===== config.mk =====
export PLATFORM = asap7
export DESIGN_NAME = dot_matrix_scanner
export DESIGN_NICKNAME = d
export VERILOG_FILES = /design/src/rtl/dot_matrix_scanner_pkg.sv /design/src/rtl/dot_matrix_scanner_row_timer.sv /design/src/rtl/dot_matrix_scanner.sv
export SDC_FILE = /design/constraint.sdc
export NUM_CORES = 1
export LEC_CHECK = 0
export BUFFER_PORTS_ARGS = -buffer_cell BUFx4_ASAP7_75t_R
export CELL_PAD_IN_SITES_DETAIL_PLACEMENT = 1
export CELL_PAD_IN_SITES_GLOBAL_PLACEMENT = 1
export CORE_AREA = 1.2 1.2 18.9 19.1
export CORNER = TC
export DETAILED_ROUTE_END_ITERATION = 16
export DIE_AREA = 0 0 20.1 20.3
export PLACE_DENSITY_LB_ADDON = 0.05
export SLEW_MARGIN = 5
export SYNTH_ARGS = -nofsm -noshare
export SYNTH_HDL_FRONTEND = slang
export SYNTH_SLANG_ARGS = --single-unit

===== constraint.sdc =====
# times in ps, capacitances in fF
create_clock -name Clock -period 340 [get_ports Clock]
set_input_delay 34 -clock Clock [delete_from_list [all_inputs] [get_ports Clock]]
set_output_delay 34 -clock Clock [all_outputs]
set_load 1 [all_outputs]

===== src/rtl/dot_matrix_scanner_pkg.sv =====
// Shared types and helpers for the DotMatrix 8x8 scanner.
// Frame layout: bit 8*r+c is row r (0 = top), column c (0 = left).
package dotmatrix_pkg;

    localparam int NUM_ROWS = 8;
    localparam int ROW_W    = 8;
    localparam int FRAME_W  = 64;

    localparam logic [2:0] LAST_ROW = 3'(NUM_ROWS - 1);

    typedef enum logic [1:0] {
        IDLE  = 2'd0,
        BLANK = 2'd1,
        DRIVE = 2'd2
    } scan_state_t;

    function automatic logic [ROW_W-1:0] row_slice(input logic [FRAME_W-1:0] frame,
                                                    input logic [2:0]         row);
        return frame[ROW_W*int'(row) +: ROW_W];
    endfunction

endpackage


===== src/rtl/dot_matrix_scanner_row_timer.sv =====
// Row-slot cycle counter for dot_matrix_scanner: blank/row end ticks and PWM phase.
// The pwm port exists only when DIM_PWM_EN is defined.
module row_timer #(
    parameter int ROW_CYCLES   = 1024,
    parameter int BLANK_CYCLES = 16
) (
    input  logic       Clock,
    input  logic       Reset_n,
    input  logic       clear,
`ifdef DIM_PWM_EN
    output logic [3:0] pwm,
`endif
    output logic       blankDone,
    output logic       rowDone
);

    localparam int CNT_W = $clog2(ROW_CYCLES);
    localparam logic [CNT_W-1:0] BLANK_LAST = CNT_W'(BLANK_CYCLES - 1);
    localparam logic [CNT_W-1:0] ROW_LAST   = CNT_W'(ROW_CYCLES - 1);

    logic [CNT_W-1:0] count_r;

    // Count through one row slot, wrap at the end, park at zero while cleared.
    always_ff @(posedge Clock or negedge Reset_n) begin
        if (!Reset_n) begin
            count_r <= '0;
        end else if (clear) begin
            count_r <= '0;
        end else if (count_r == ROW_LAST) begin
            count_r <= '0;
        end else begin
            count_r <= count_r + CNT_W'(1);
        end
    end

    assign blankDone = (count_r == BLANK_LAST);
    assign rowDone   = (count_r == ROW_LAST);

`ifdef DIM_PWM_EN
    assign pwm = count_r[3:0];
`endif

endmodule


===== src/rtl/dot_matrix_scanner.sv =====
// Double-buffered 8x8 LED matrix scanner fed by the 64-bit DotMatrix glyph bus.
// Optional DIM_PWM_EN adds the Brightness port and PWM dimming of the drive phase.
module dot_matrix_scanner
    import dotmatrix_pkg::*;
#(
    parameter int ROW_CYCLES   = 1024,
    parameter int BLANK_CYCLES = 16
) (
    input  logic                Clock,
    input  logic                Reset_n,
    input  logic                Enable,
    input  logic [FRAME_W-1:0]  FrameIn,
    input  logic                FrameValid,
`ifdef DIM_PWM_EN
    input  logic [3:0]          Brightness,
`endif
    output logic                FrameReady,
    output logic [NUM_ROWS-1:0] RowSel,
    output logic [ROW_W-1:0]    ColData,
    output logic                FrameStart
);

    scan_state_t        state_r;
    logic [2:0]         row_r;
    logic [FRAME_W-1:0] active_r;
    logic [FRAME_W-1:0] pending_r;
    logic               pendFull_r;

    logic timerClear_s;
    logic blankDone_s;
    logic rowDone_s;
    logic accept_s;
    logic boundary_s;
    logic pendFullNext_s;
    logic pwmOn_s;

`ifdef DIM_PWM_EN
    logic [3:0] pwm_s;
    logic [3:0] brightness_r;
`endif

    row_timer #(
        .ROW_CYCLES   (ROW_CYCLES),
        .BLANK_CYCLES (BLANK_CYCLES)
    ) u_row_timer (
        .Clock     (Clock),
        .Reset_n   (Reset_n),
        .clear     (timerClear_s),
`ifdef DIM_PWM_EN
        .pwm       (pwm_s),
`endif
        .blankDone (blankDone_s),
        .rowDone   (rowDone_s)
    );

    // Handshake, frame-boundary detection and next pending-buffer occupancy.
    always_comb begin
        accept_s     = FrameValid && FrameReady;
        timerClear_s = !Enable || (state_r == IDLE);
        boundary_s   = 1'b0;
        if (Enable) begin
            case (state_r)
                IDLE:    boundary_s = 1'b1;
                BLANK:   boundary_s = 1'b0;
                DRIVE:   boundary_s = rowDone_s && (row_r == LAST_ROW);
                default: boundary_s = 1'b0;
            endcase
        end else begin
            boundary_s = 1'b0;
        end
        // An accept can only coincide with a boundary when pending was empty,
        // so that frame waits for the following boundary.
        if (accept_s) begin
            pendFullNext_s = 1'b1;
        end else if (boundary_s) begin
            pendFullNext_s = 1'b0;
        end else begin
            pendFullNext_s = pendFull_r;
        end
    end

    // Drive-phase gating: PWM duty when dimming is built in, otherwise always on.
    always_comb begin
`ifdef DIM_PWM_EN
        pwmOn_s = (pwm_s < brightness_r);
`else
        pwmOn_s = 1'b1;
`endif
    end

    // Pending/active double buffer; active only changes at a frame boundary.
    always_ff @(posedge Clock or negedge Reset_n) begin
        if (!Reset_n) begin
            pending_r  <= '0;
            active_r   <= '0;
            pendFull_r <= 1'b0;
            FrameReady <= 1'b1;
        end else begin
            if (accept_s) begin
                pending_r <= FrameIn;
            end else begin
                pending_r <= pending_r;
            end
            if (boundary_s && pendFull_r) begin
                active_r <= pending_r;
            end else begin
                active_r <= active_r;
            end
            pendFull_r <= pendFullNext_s;
            FrameReady <= !pendFullNext_s;
        end
    end

    // Scan FSM with registered row/column drive and frame-start pulse.
    always_ff @(posedge Clock or negedge Reset_n) begin
        if (!Reset_n) begin
            state_r      <= IDLE;
            row_r        <= 3'd0;
            RowSel       <= '0;
            ColData      <= '0;
            FrameStart   <= 1'b0;
`ifdef DIM_PWM_EN
            brightness_r <= 4'd0;
`endif
        end else begin
            FrameStart <= boundary_s;
`ifdef DIM_PWM_EN
            if (boundary_s) begin
                brightness_r <= Brightness;
            end else begin
                brightness_r <= brightness_r;
            end
`endif
            if (!Enable) begin
                state_r <= IDLE;
                row_r   <= 3'd0;
            end else begin
                case (state_r)
                    IDLE: begin
                        state_r <= BLANK;
                        row_r   <= 3'd0;
                    end
                    BLANK: begin
                        if (blankDone_s) begin
                            state_r <= DRIVE;
                        end else begin
                            state_r <= BLANK;
                        end
                    end
                    DRIVE: begin
                        if (rowDone_s) begin
                            state_r <= BLANK;
                            row_r   <= row_r + 3'd1;
                        end else begin
                            state_r <= DRIVE;
                        end
                    end
                    default: begin
                        state_r <= IDLE;
                        row_r   <= 3'd0;
                    end
                endcase
            end
            // Enable gates the drive directly so the display goes dark on the dropping edge.
            if (Enable && (state_r == DRIVE) && pwmOn_s) begin
                RowSel  <= NUM_ROWS'(1'b1) << row_r;
                ColData <= row_slice(active_r, row_r);
            end else begin
                RowSel  <= '0;
                ColData <= '0;
            end
        end
    end

endmodule


==> results.sh, run 1 <==
export IMPL_outcome="finished clean"
export IMPL_start_util=0.349
export IMPL_regArea_um2=61.4
export IMPL_setup_ws_ps=19.6
export IMPL_via_count=7463
export IMPL_final_cell_area_um2=141
export IMPL_drtPass1Iterations=4
export IMPL_critPathRequiredTime_ps=404
export IMPL_clk_path_buf_depth=2
export IMPL_vias_per_cell=6.29
export IMPL_cts_clk_slew_worst_paths_ps=17
export IMPL_rows=65
export IMPL_layout_nets=1112
export IMPL_slew_violations=0
export IMPL_synth_async_reset_ratio=1.00
export IMPL_finalSetupViolCount=0
export IMPL_yosys_area_top_type="DFFASRHQNx1"
export IMPL_core_area_um2=310
export IMPL_crit_type="register to register"
export IMPL_worstHoldStart="FrameIn[24]"
export IMPL_max_stage_delay_ps=67
export IMPL_crit_chain="OR4x1 -> OR3x1 -> OA22x2 -> BUFx6f -> OA21x2 -> AOI21x1"
export IMPL_wirelength_um=2440
export IMPL_dieArea_um2=408
export IMPL_syn_to_final_growth_pct=30.5
export IMPL_ys_ff_latch=162
export IMPL_synth_warnings=1
export IMPL_holdWs_ps=7.46
export IMPL_crit_buf_inv=1
export IMPL_syn_area_per_cell_um2=0.162
export IMPL_clock_sinks=162
export IMPL_track_usage=0.0759
export IMPL_tns_ps=0
export IMPL_synthXorXnorAreaFrac=0.00444
export IMPL_synthAdderAreaFrac=0
export IMPL_dieHeight_um=20.3
export IMPL_crit_start="u_row_timer.count_r[7]$_DFF_PN0_"
export IMPL_seq_power_share=0.472
export IMPL_overflow=0
export IMPL_dr_first_iter_drc_count=138
export IMPL_tightest_slew_ps=220
export IMPL_intPower_uw=1330
export IMPL_cts_resized=0
export IMPL_slew_limit_headroom=0.312
export IMPL_crit_slowest_cell="DFFASRHQNx1"
export IMPL_io_pins=86
export IMPL_post_drt_wl_per_cell_um=2.06
export IMPL_io_buffers=85
export IMPL_wl_m3_um=1310
export IMPL_dpl_hpwl_um=1660
export IMPL_swShare=0.323
export IMPL_die_x_um=20.1
export IMPL_synthDistinctLibCells=27
export IMPL_cts_made_buffers=17
export IMPL_cts_tree="built"
export IMPL_htree_levels=4
export IMPL_endpoint_kind="register"
export IMPL_synth_compound_area_frac=0.252
export IMPL_fill_cells=1912
export IMPL_crit_fanout=35
export IMPL_syn_inst=669
export IMPL_total_leakage_power_uw=0.0974
export IMPL_route_m4_wl_um=106
export IMPL_synth_area_um2=108
export IMPL_multiInputGateArea_um2=40.7
export IMPL_yosysSeqAreaShare=0.567
export IMPL_hold_path_class="primary input to register"
export IMPL_grt_pass1_vias=7592
export IMPL_worst_endpoint_arrival_ps=384
export IMPL_p_per_area_nw_per_um2=13900
export IMPL_synth_commonest_cells="DFFASRHQNx1 (162), AO21x1 (81), OA21x2 (68)"
export IMPL_synth_comb_area_leader="compound AO/OA/AOI/OAI gates"
export IMPL_n_antenna_cell=0
export IMPL_grt_first_pass_wirelength_um=3930
export IMPL_drv_cap=0
export IMPL_p_switching_uw=634
export IMPL_drtAntennaViolNets=0
export IMPL_fmaxAchievable_mhz=3120
export IMPL_pre_cts_slack_ps=24.4
export IMPL_clockRootBuffer="BUFx4"
export IMPL_place_gp_congestion=0.531
export IMPL_synth_top_cells_by_area="DFFASRHQNx1 (57%), AOI21x1 (6.9%), AO21x1 (6.5%)"
export IMPL_yosys_area_top_type_share=0.567
export IMPL_combPwrFrac=0.285
export IMPL_fin_crit_ps=320
export IMPL_drive_gt1_frac=0.374
export IMPL_crit_family="compound AO/OA/AOI/OAI gates"
export IMPL_postCtsSetupRepairBufs=0
export IMPL_rsz0062_at_grt="no"
export IMPL_synth_simple_gate_area_frac=0.119
export IMPL_wl_m2_um=955
export IMPL_fin_util=0.456
export IMPL_max_vdd_ir_drop_v=0.00376
export IMPL_place_area_um2=126
export IMPL_hold_viol=0
export IMPL_clockPowerShare=0.243
export IMPL_post_route_period_util=0.942
export IMPL_drc=0
export IMPL_yosysMostFrequentCell="DFFASRHQNx1"
export IMPL_start_kind="register"
export IMPL_clk_latency_ps=87
export IMPL_finClkSkew_ps=5.96
export IMPL_ys_flop_type="DFFASRHQNx1"
export IMPL_grt_max_degree=58
export IMPL_r2r_start="u_row_timer.count_r[7]$_DFF_PN0_"
==> power by group through the flow <==
| stage | logic, uW | clock network (uW) | registers [uW] |
|---|---|---|---|
| floorplan | 461 | 0 | 910 |
| global placement | 525 | 0 | 943 |
| detailed placement | 535 | 0 | 943 |
| CTS | 565 | 485 | 932 |
| global route | 596 | 503 | 943 |
| finish | 560 | 477 | 927 |
==> logic make-up after synthesis <==
logic type	Yosys count
other cells	1
flops	162
simple gates	146
buf+inv	96
xor+xnor	3
compound gates	261
==> sequential cells by signal (all words and copies together) (netlist names) <==
name                 flops
u_row_timer.count_r     10
FrameReady               1
row_r                    3
pendFull_r               1
FrameStart               1
RowSel                   8
pending_r               64
ColData                  8
state_r                  2
active_r                64
==> cell usage in the layout, fill, tap and decap left out, types with 17 or more instances in the layout <==
master	n
OR2x2	19
BUFx3	17
AND3x1	19
BUFx2	135
BUFx10	18
OA21x2	68
OAI21x1	20
BUFx4	86
DFFASRHQNx1	162
NAND2x1	23
TIEHIx1	162
NOR2x1	64
INVx1	46
AO21x1	81
OA211x2	17
AOI21x1	64
==> worst min-delay path, stage by stage <==
cell and delay (ps):
BUFx2 15, BUFx4 24, BUFx2 18, AO21x1 19
==> cell type report <==
class,count,share of cell area
Sequential cell,162,0.435
Multi-Input combinational cell,410,0.288
Timing Repair Buffer,245,0.150
Tie cell,162,0.0501
Clock buffer,20,0.0278
Tap cell,130,0.0268
Inverter,46,0.0142
Clock inverter,11,0.00815
==> repair_timing <==
item,in CTS,in global routing
hold buffers,135,0
endpoints found under the hold margin,115,0
endpoints found under the setup margin,0,0
==> routing by layer <==
metal / part of all wire / vias up / GRT usage
M4: 0.043 / 66 / 0.0206
M5: 0.031 / 0 / 0.0214
M6: 0 / 0 / 0
M1: - / 2836 / -
M3: 0.53 / 219 / 0.165
M7: 0 / - / 0
M2: 0.39 / 4342 / 0.161
==> path summary, 6_finish.rpt <==
check,endpoint,slack (ps),cells past startpoint
max in group asynchronous,pending_r[38]$_DFFE_PN0P_,216,5
hold reg to reg,active_r[3]$_DFFE_PN0P_,55,1
setup reg to reg,active_r[11]$_DFFE_PN0P_,20,6
hold / removal,pending_r[24]$_DFFE_PN0P_,7,4
min in group asynchronous,FrameReady$_DFF_PN1_,28,5
setup / recovery,active_r[11]$_DFFE_PN0P_,20,6
==> through the flow <==
| step | std cells | total power (uW) |
|---|---|---|
| 6_report | 1186 | 1960 |
| 5_1_grt | 1186 | 2040 |
| 3_3_place_gp | 1020 | 1470 |
| 4_1_cts | 1186 | 1980 |
| 3_5_place_dp | 1020 | 1480 |
| 2_1_floorplan | 830 | 1370 |
Note: power is estimated with default switching activity, not from simulation.
==> run 2, diff against run 1 <==
CORE_AREA = 1.2 1.2 22.4 16.3   (was 1.2 1.2 18.9 19.1)
DIE_AREA = 0 0 23.6 17.5   (was 0 0 20.1 20.3)
SKIP_CTS_REPAIR_TIMING = 1   (was not set)
==> run 2 against run 1 <==
Effect of this change: flip-flop and latch count is the same; global-route usage is 0.48 points lower; final cell count decreased by 2.1%.
==> results.sh, run 2 (synthesized netlist as in run 1, its figures left out) <==
export IMPL_hold_viol=0
export IMPL_outcome="finished clean"
export IMPL_via_count=7499
export IMPL_clockRootBuffer="BUFx4"
export IMPL_dieHeight_um=17.5
export IMPL_drc=0
export IMPL_crit_type="register to register"
export IMPL_most_common_layout_cells="DFFASRHQNx1 (162), TIEHIx1 (162), BUFx2 (134), BUFx4 (86), AO21x1 (81)"
export IMPL_die_x_um=23.6
export IMPL_reg2reg_depth=6
export IMPL_htree_levels=4
export IMPL_clk_latency_ps=87
export IMPL_overflow=0
export IMPL_core_area_um2=314
export IMPL_io_pins=86
export IMPL_vias_per_cell=6.46
export IMPL_reg_top3="active_r: 64 flops, pending_r: 64 flops, u_row_timer.count_r: 10 flops"
export IMPL_grt_first_pass_wirelength_um=3720
export IMPL_power_uw=1980
export IMPL_pre_cts_slack_ps=20.5
export IMPL_endpoint_kind="register"
export IMPL_drv_cap=0
export IMPL_clock_sinks=162
export IMPL_r2r_slack_ps=15
export IMPL_rsz0062_at_grt="no"
export IMPL_fin_crit_ps=325
export IMPL_cts_made_buffers=17
export IMPL_dieArea_um2=413
export IMPL_rows=55
export IMPL_grt_max_degree=58
export IMPL_dr_first_iter_drc_count=137
export IMPL_crit_fanout=33
export IMPL_start_kind="register"
export IMPL_placedCellCount=995
export IMPL_final_cell_area_um2=141
export IMPL_wirelength_um=2420
export IMPL_layout_nets=1106
export IMPL_post_route_period_util=0.957
export IMPL_worst_endpoint_arrival_ps=389
export IMPL_slew_violations=0
export IMPL_cts_clk_slew_worst_paths_ps=17
export IMPL_fmaxAchievable_mhz=3070
export IMPL_crit_end="active_r[11]$_DFFE_PN0P_"
export IMPL_fill_cells=1941
export IMPL_crit_start="u_row_timer.count_r[6]$_DFF_PN0_"
export IMPL_drtAntennaViolNets=0
export IMPL_tightest_slew_ps=190
export IMPL_tns_ps=0
export IMPL_drive_gt1_frac=0.371
export IMPL_finalSetupViolCount=0
export IMPL_drtPass1Iterations=4
export IMPL_setup_ws_ps=14.5
export IMPL_slew_limit_headroom=0.406
export IMPL_n_antenna_cell=0
export IMPL_r2r_start="u_row_timer.count_r[6]$_DFF_PN0_"
export IMPL_grt_pass1_vias=6854
export IMPL_start_util=0.345
export IMPL_p_per_area_nw_per_um2=14100
export IMPL_stdcell_count=1161
export IMPL_place_area_um2=125
export IMPL_critPathRequiredTime_ps=404
export IMPL_total_leakage_power_uw=0.0972
export IMPL_hold_path_class="primary input to register"
export IMPL_hold_depth=4
export IMPL_io_buffers=85
export IMPL_place_gp_congestion=0.536
export IMPL_dpl_hpwl_um=1650
export IMPL_track_usage=0.0711
export IMPL_max_vdd_ir_drop_v=0.00470
export IMPL_syn_to_final_growth_pct=29.8
export IMPL_r2r_end="active_r[11]$_DFFE_PN0P_"
export IMPL_finClkSkew_ps=5.67
export IMPL_post_drt_wl_per_cell_um=2.09
export IMPL_cts_tree="built"
export IMPL_clk_path_buf_depth=2
export IMPL_worstHoldStart="FrameValid"
run 2: cell types whose count changed in the layout (fill, tap and decap cells not counted):
cell and change:
BUFx10 +1, BUFx2 -1, BUFx3 -6, BUFx6f +1
BUFx8 -1, INVx3 -4, INVx4 +2, INVx6 +3
run 2: layout make-up:
cell class	instances	area [um^2]	area share
Inverter	46	2.01	0.0143
Clock buffer	20	3.95	0.0281
Timing Repair Buffer	239	20.8	0.148
Tie cell	162	7.09	0.0504
Clock inverter	12	1.39	0.00986
Tap cell	110	3.21	0.0228
Sequential cell	162	61.4	0.437
Multi-Input combinational cell	410	40.7	0.290
run 2: worst max-delay path: stages, from the launching register on:
cell	delay (ps)
DFFASRHQNx1	70
OR4x1	49
OR3x1	40
OA22x2	45
BUFx6f	35
OA21x2	37
AOI21x1	13
run 2: worst min-delay path by stage:
stage,endpoint,slack (ps)
after detailed placement,active_r[42]$_DFFE_PN0P_,58
after floorplan,FrameReady$_DFF_PN1_,7
after CTS,pending_r[56]$_DFFE_PN0P_,-36
after global routing,pending_r[42]$_DFFE_PN0P_,0.6
final,pending_r[42]$_DFFE_PN0P_,6
after global placement,active_r[42]$_DFFE_PN0P_,59
run 2: layer usage:
metal | part of all wire | wire length (um) | vias to the layer above | track usage
M5 | 0.028 | 69 | 2 | 0.0182
M7 | 0 | 0 | - | 0
M2 | 0.45 | 1090 | 4353 | 0.178
M4 | 0.054 | 130 | 71 | 0.0241
M3 | 0.47 | 1140 | 248 | 0.130
M6 | 0 | 0 | 0 | 0
M1 | - | - | 2825 | -
run 2: per-stage QoR:
step | hold slack, ps | utilization
after floorplan | 7.33 | -
after global placement | 58.8 | 0.400
after detailed placement | 58.4 | 0.400
after CTS | -35.5 | 0.417
after global routing | 0.554 | 0.448
final | 6.09 | 0.448
run 2: report_power, final:
| group | switching, uW | internal [uW] | leakage (uW) |
|---|---|---|---|
| logic | 252 | 306 | 0.0621 |
| clock network | 236 | 260 | 0.00733 |
| registers | 160 | 770 | 0.0278 |
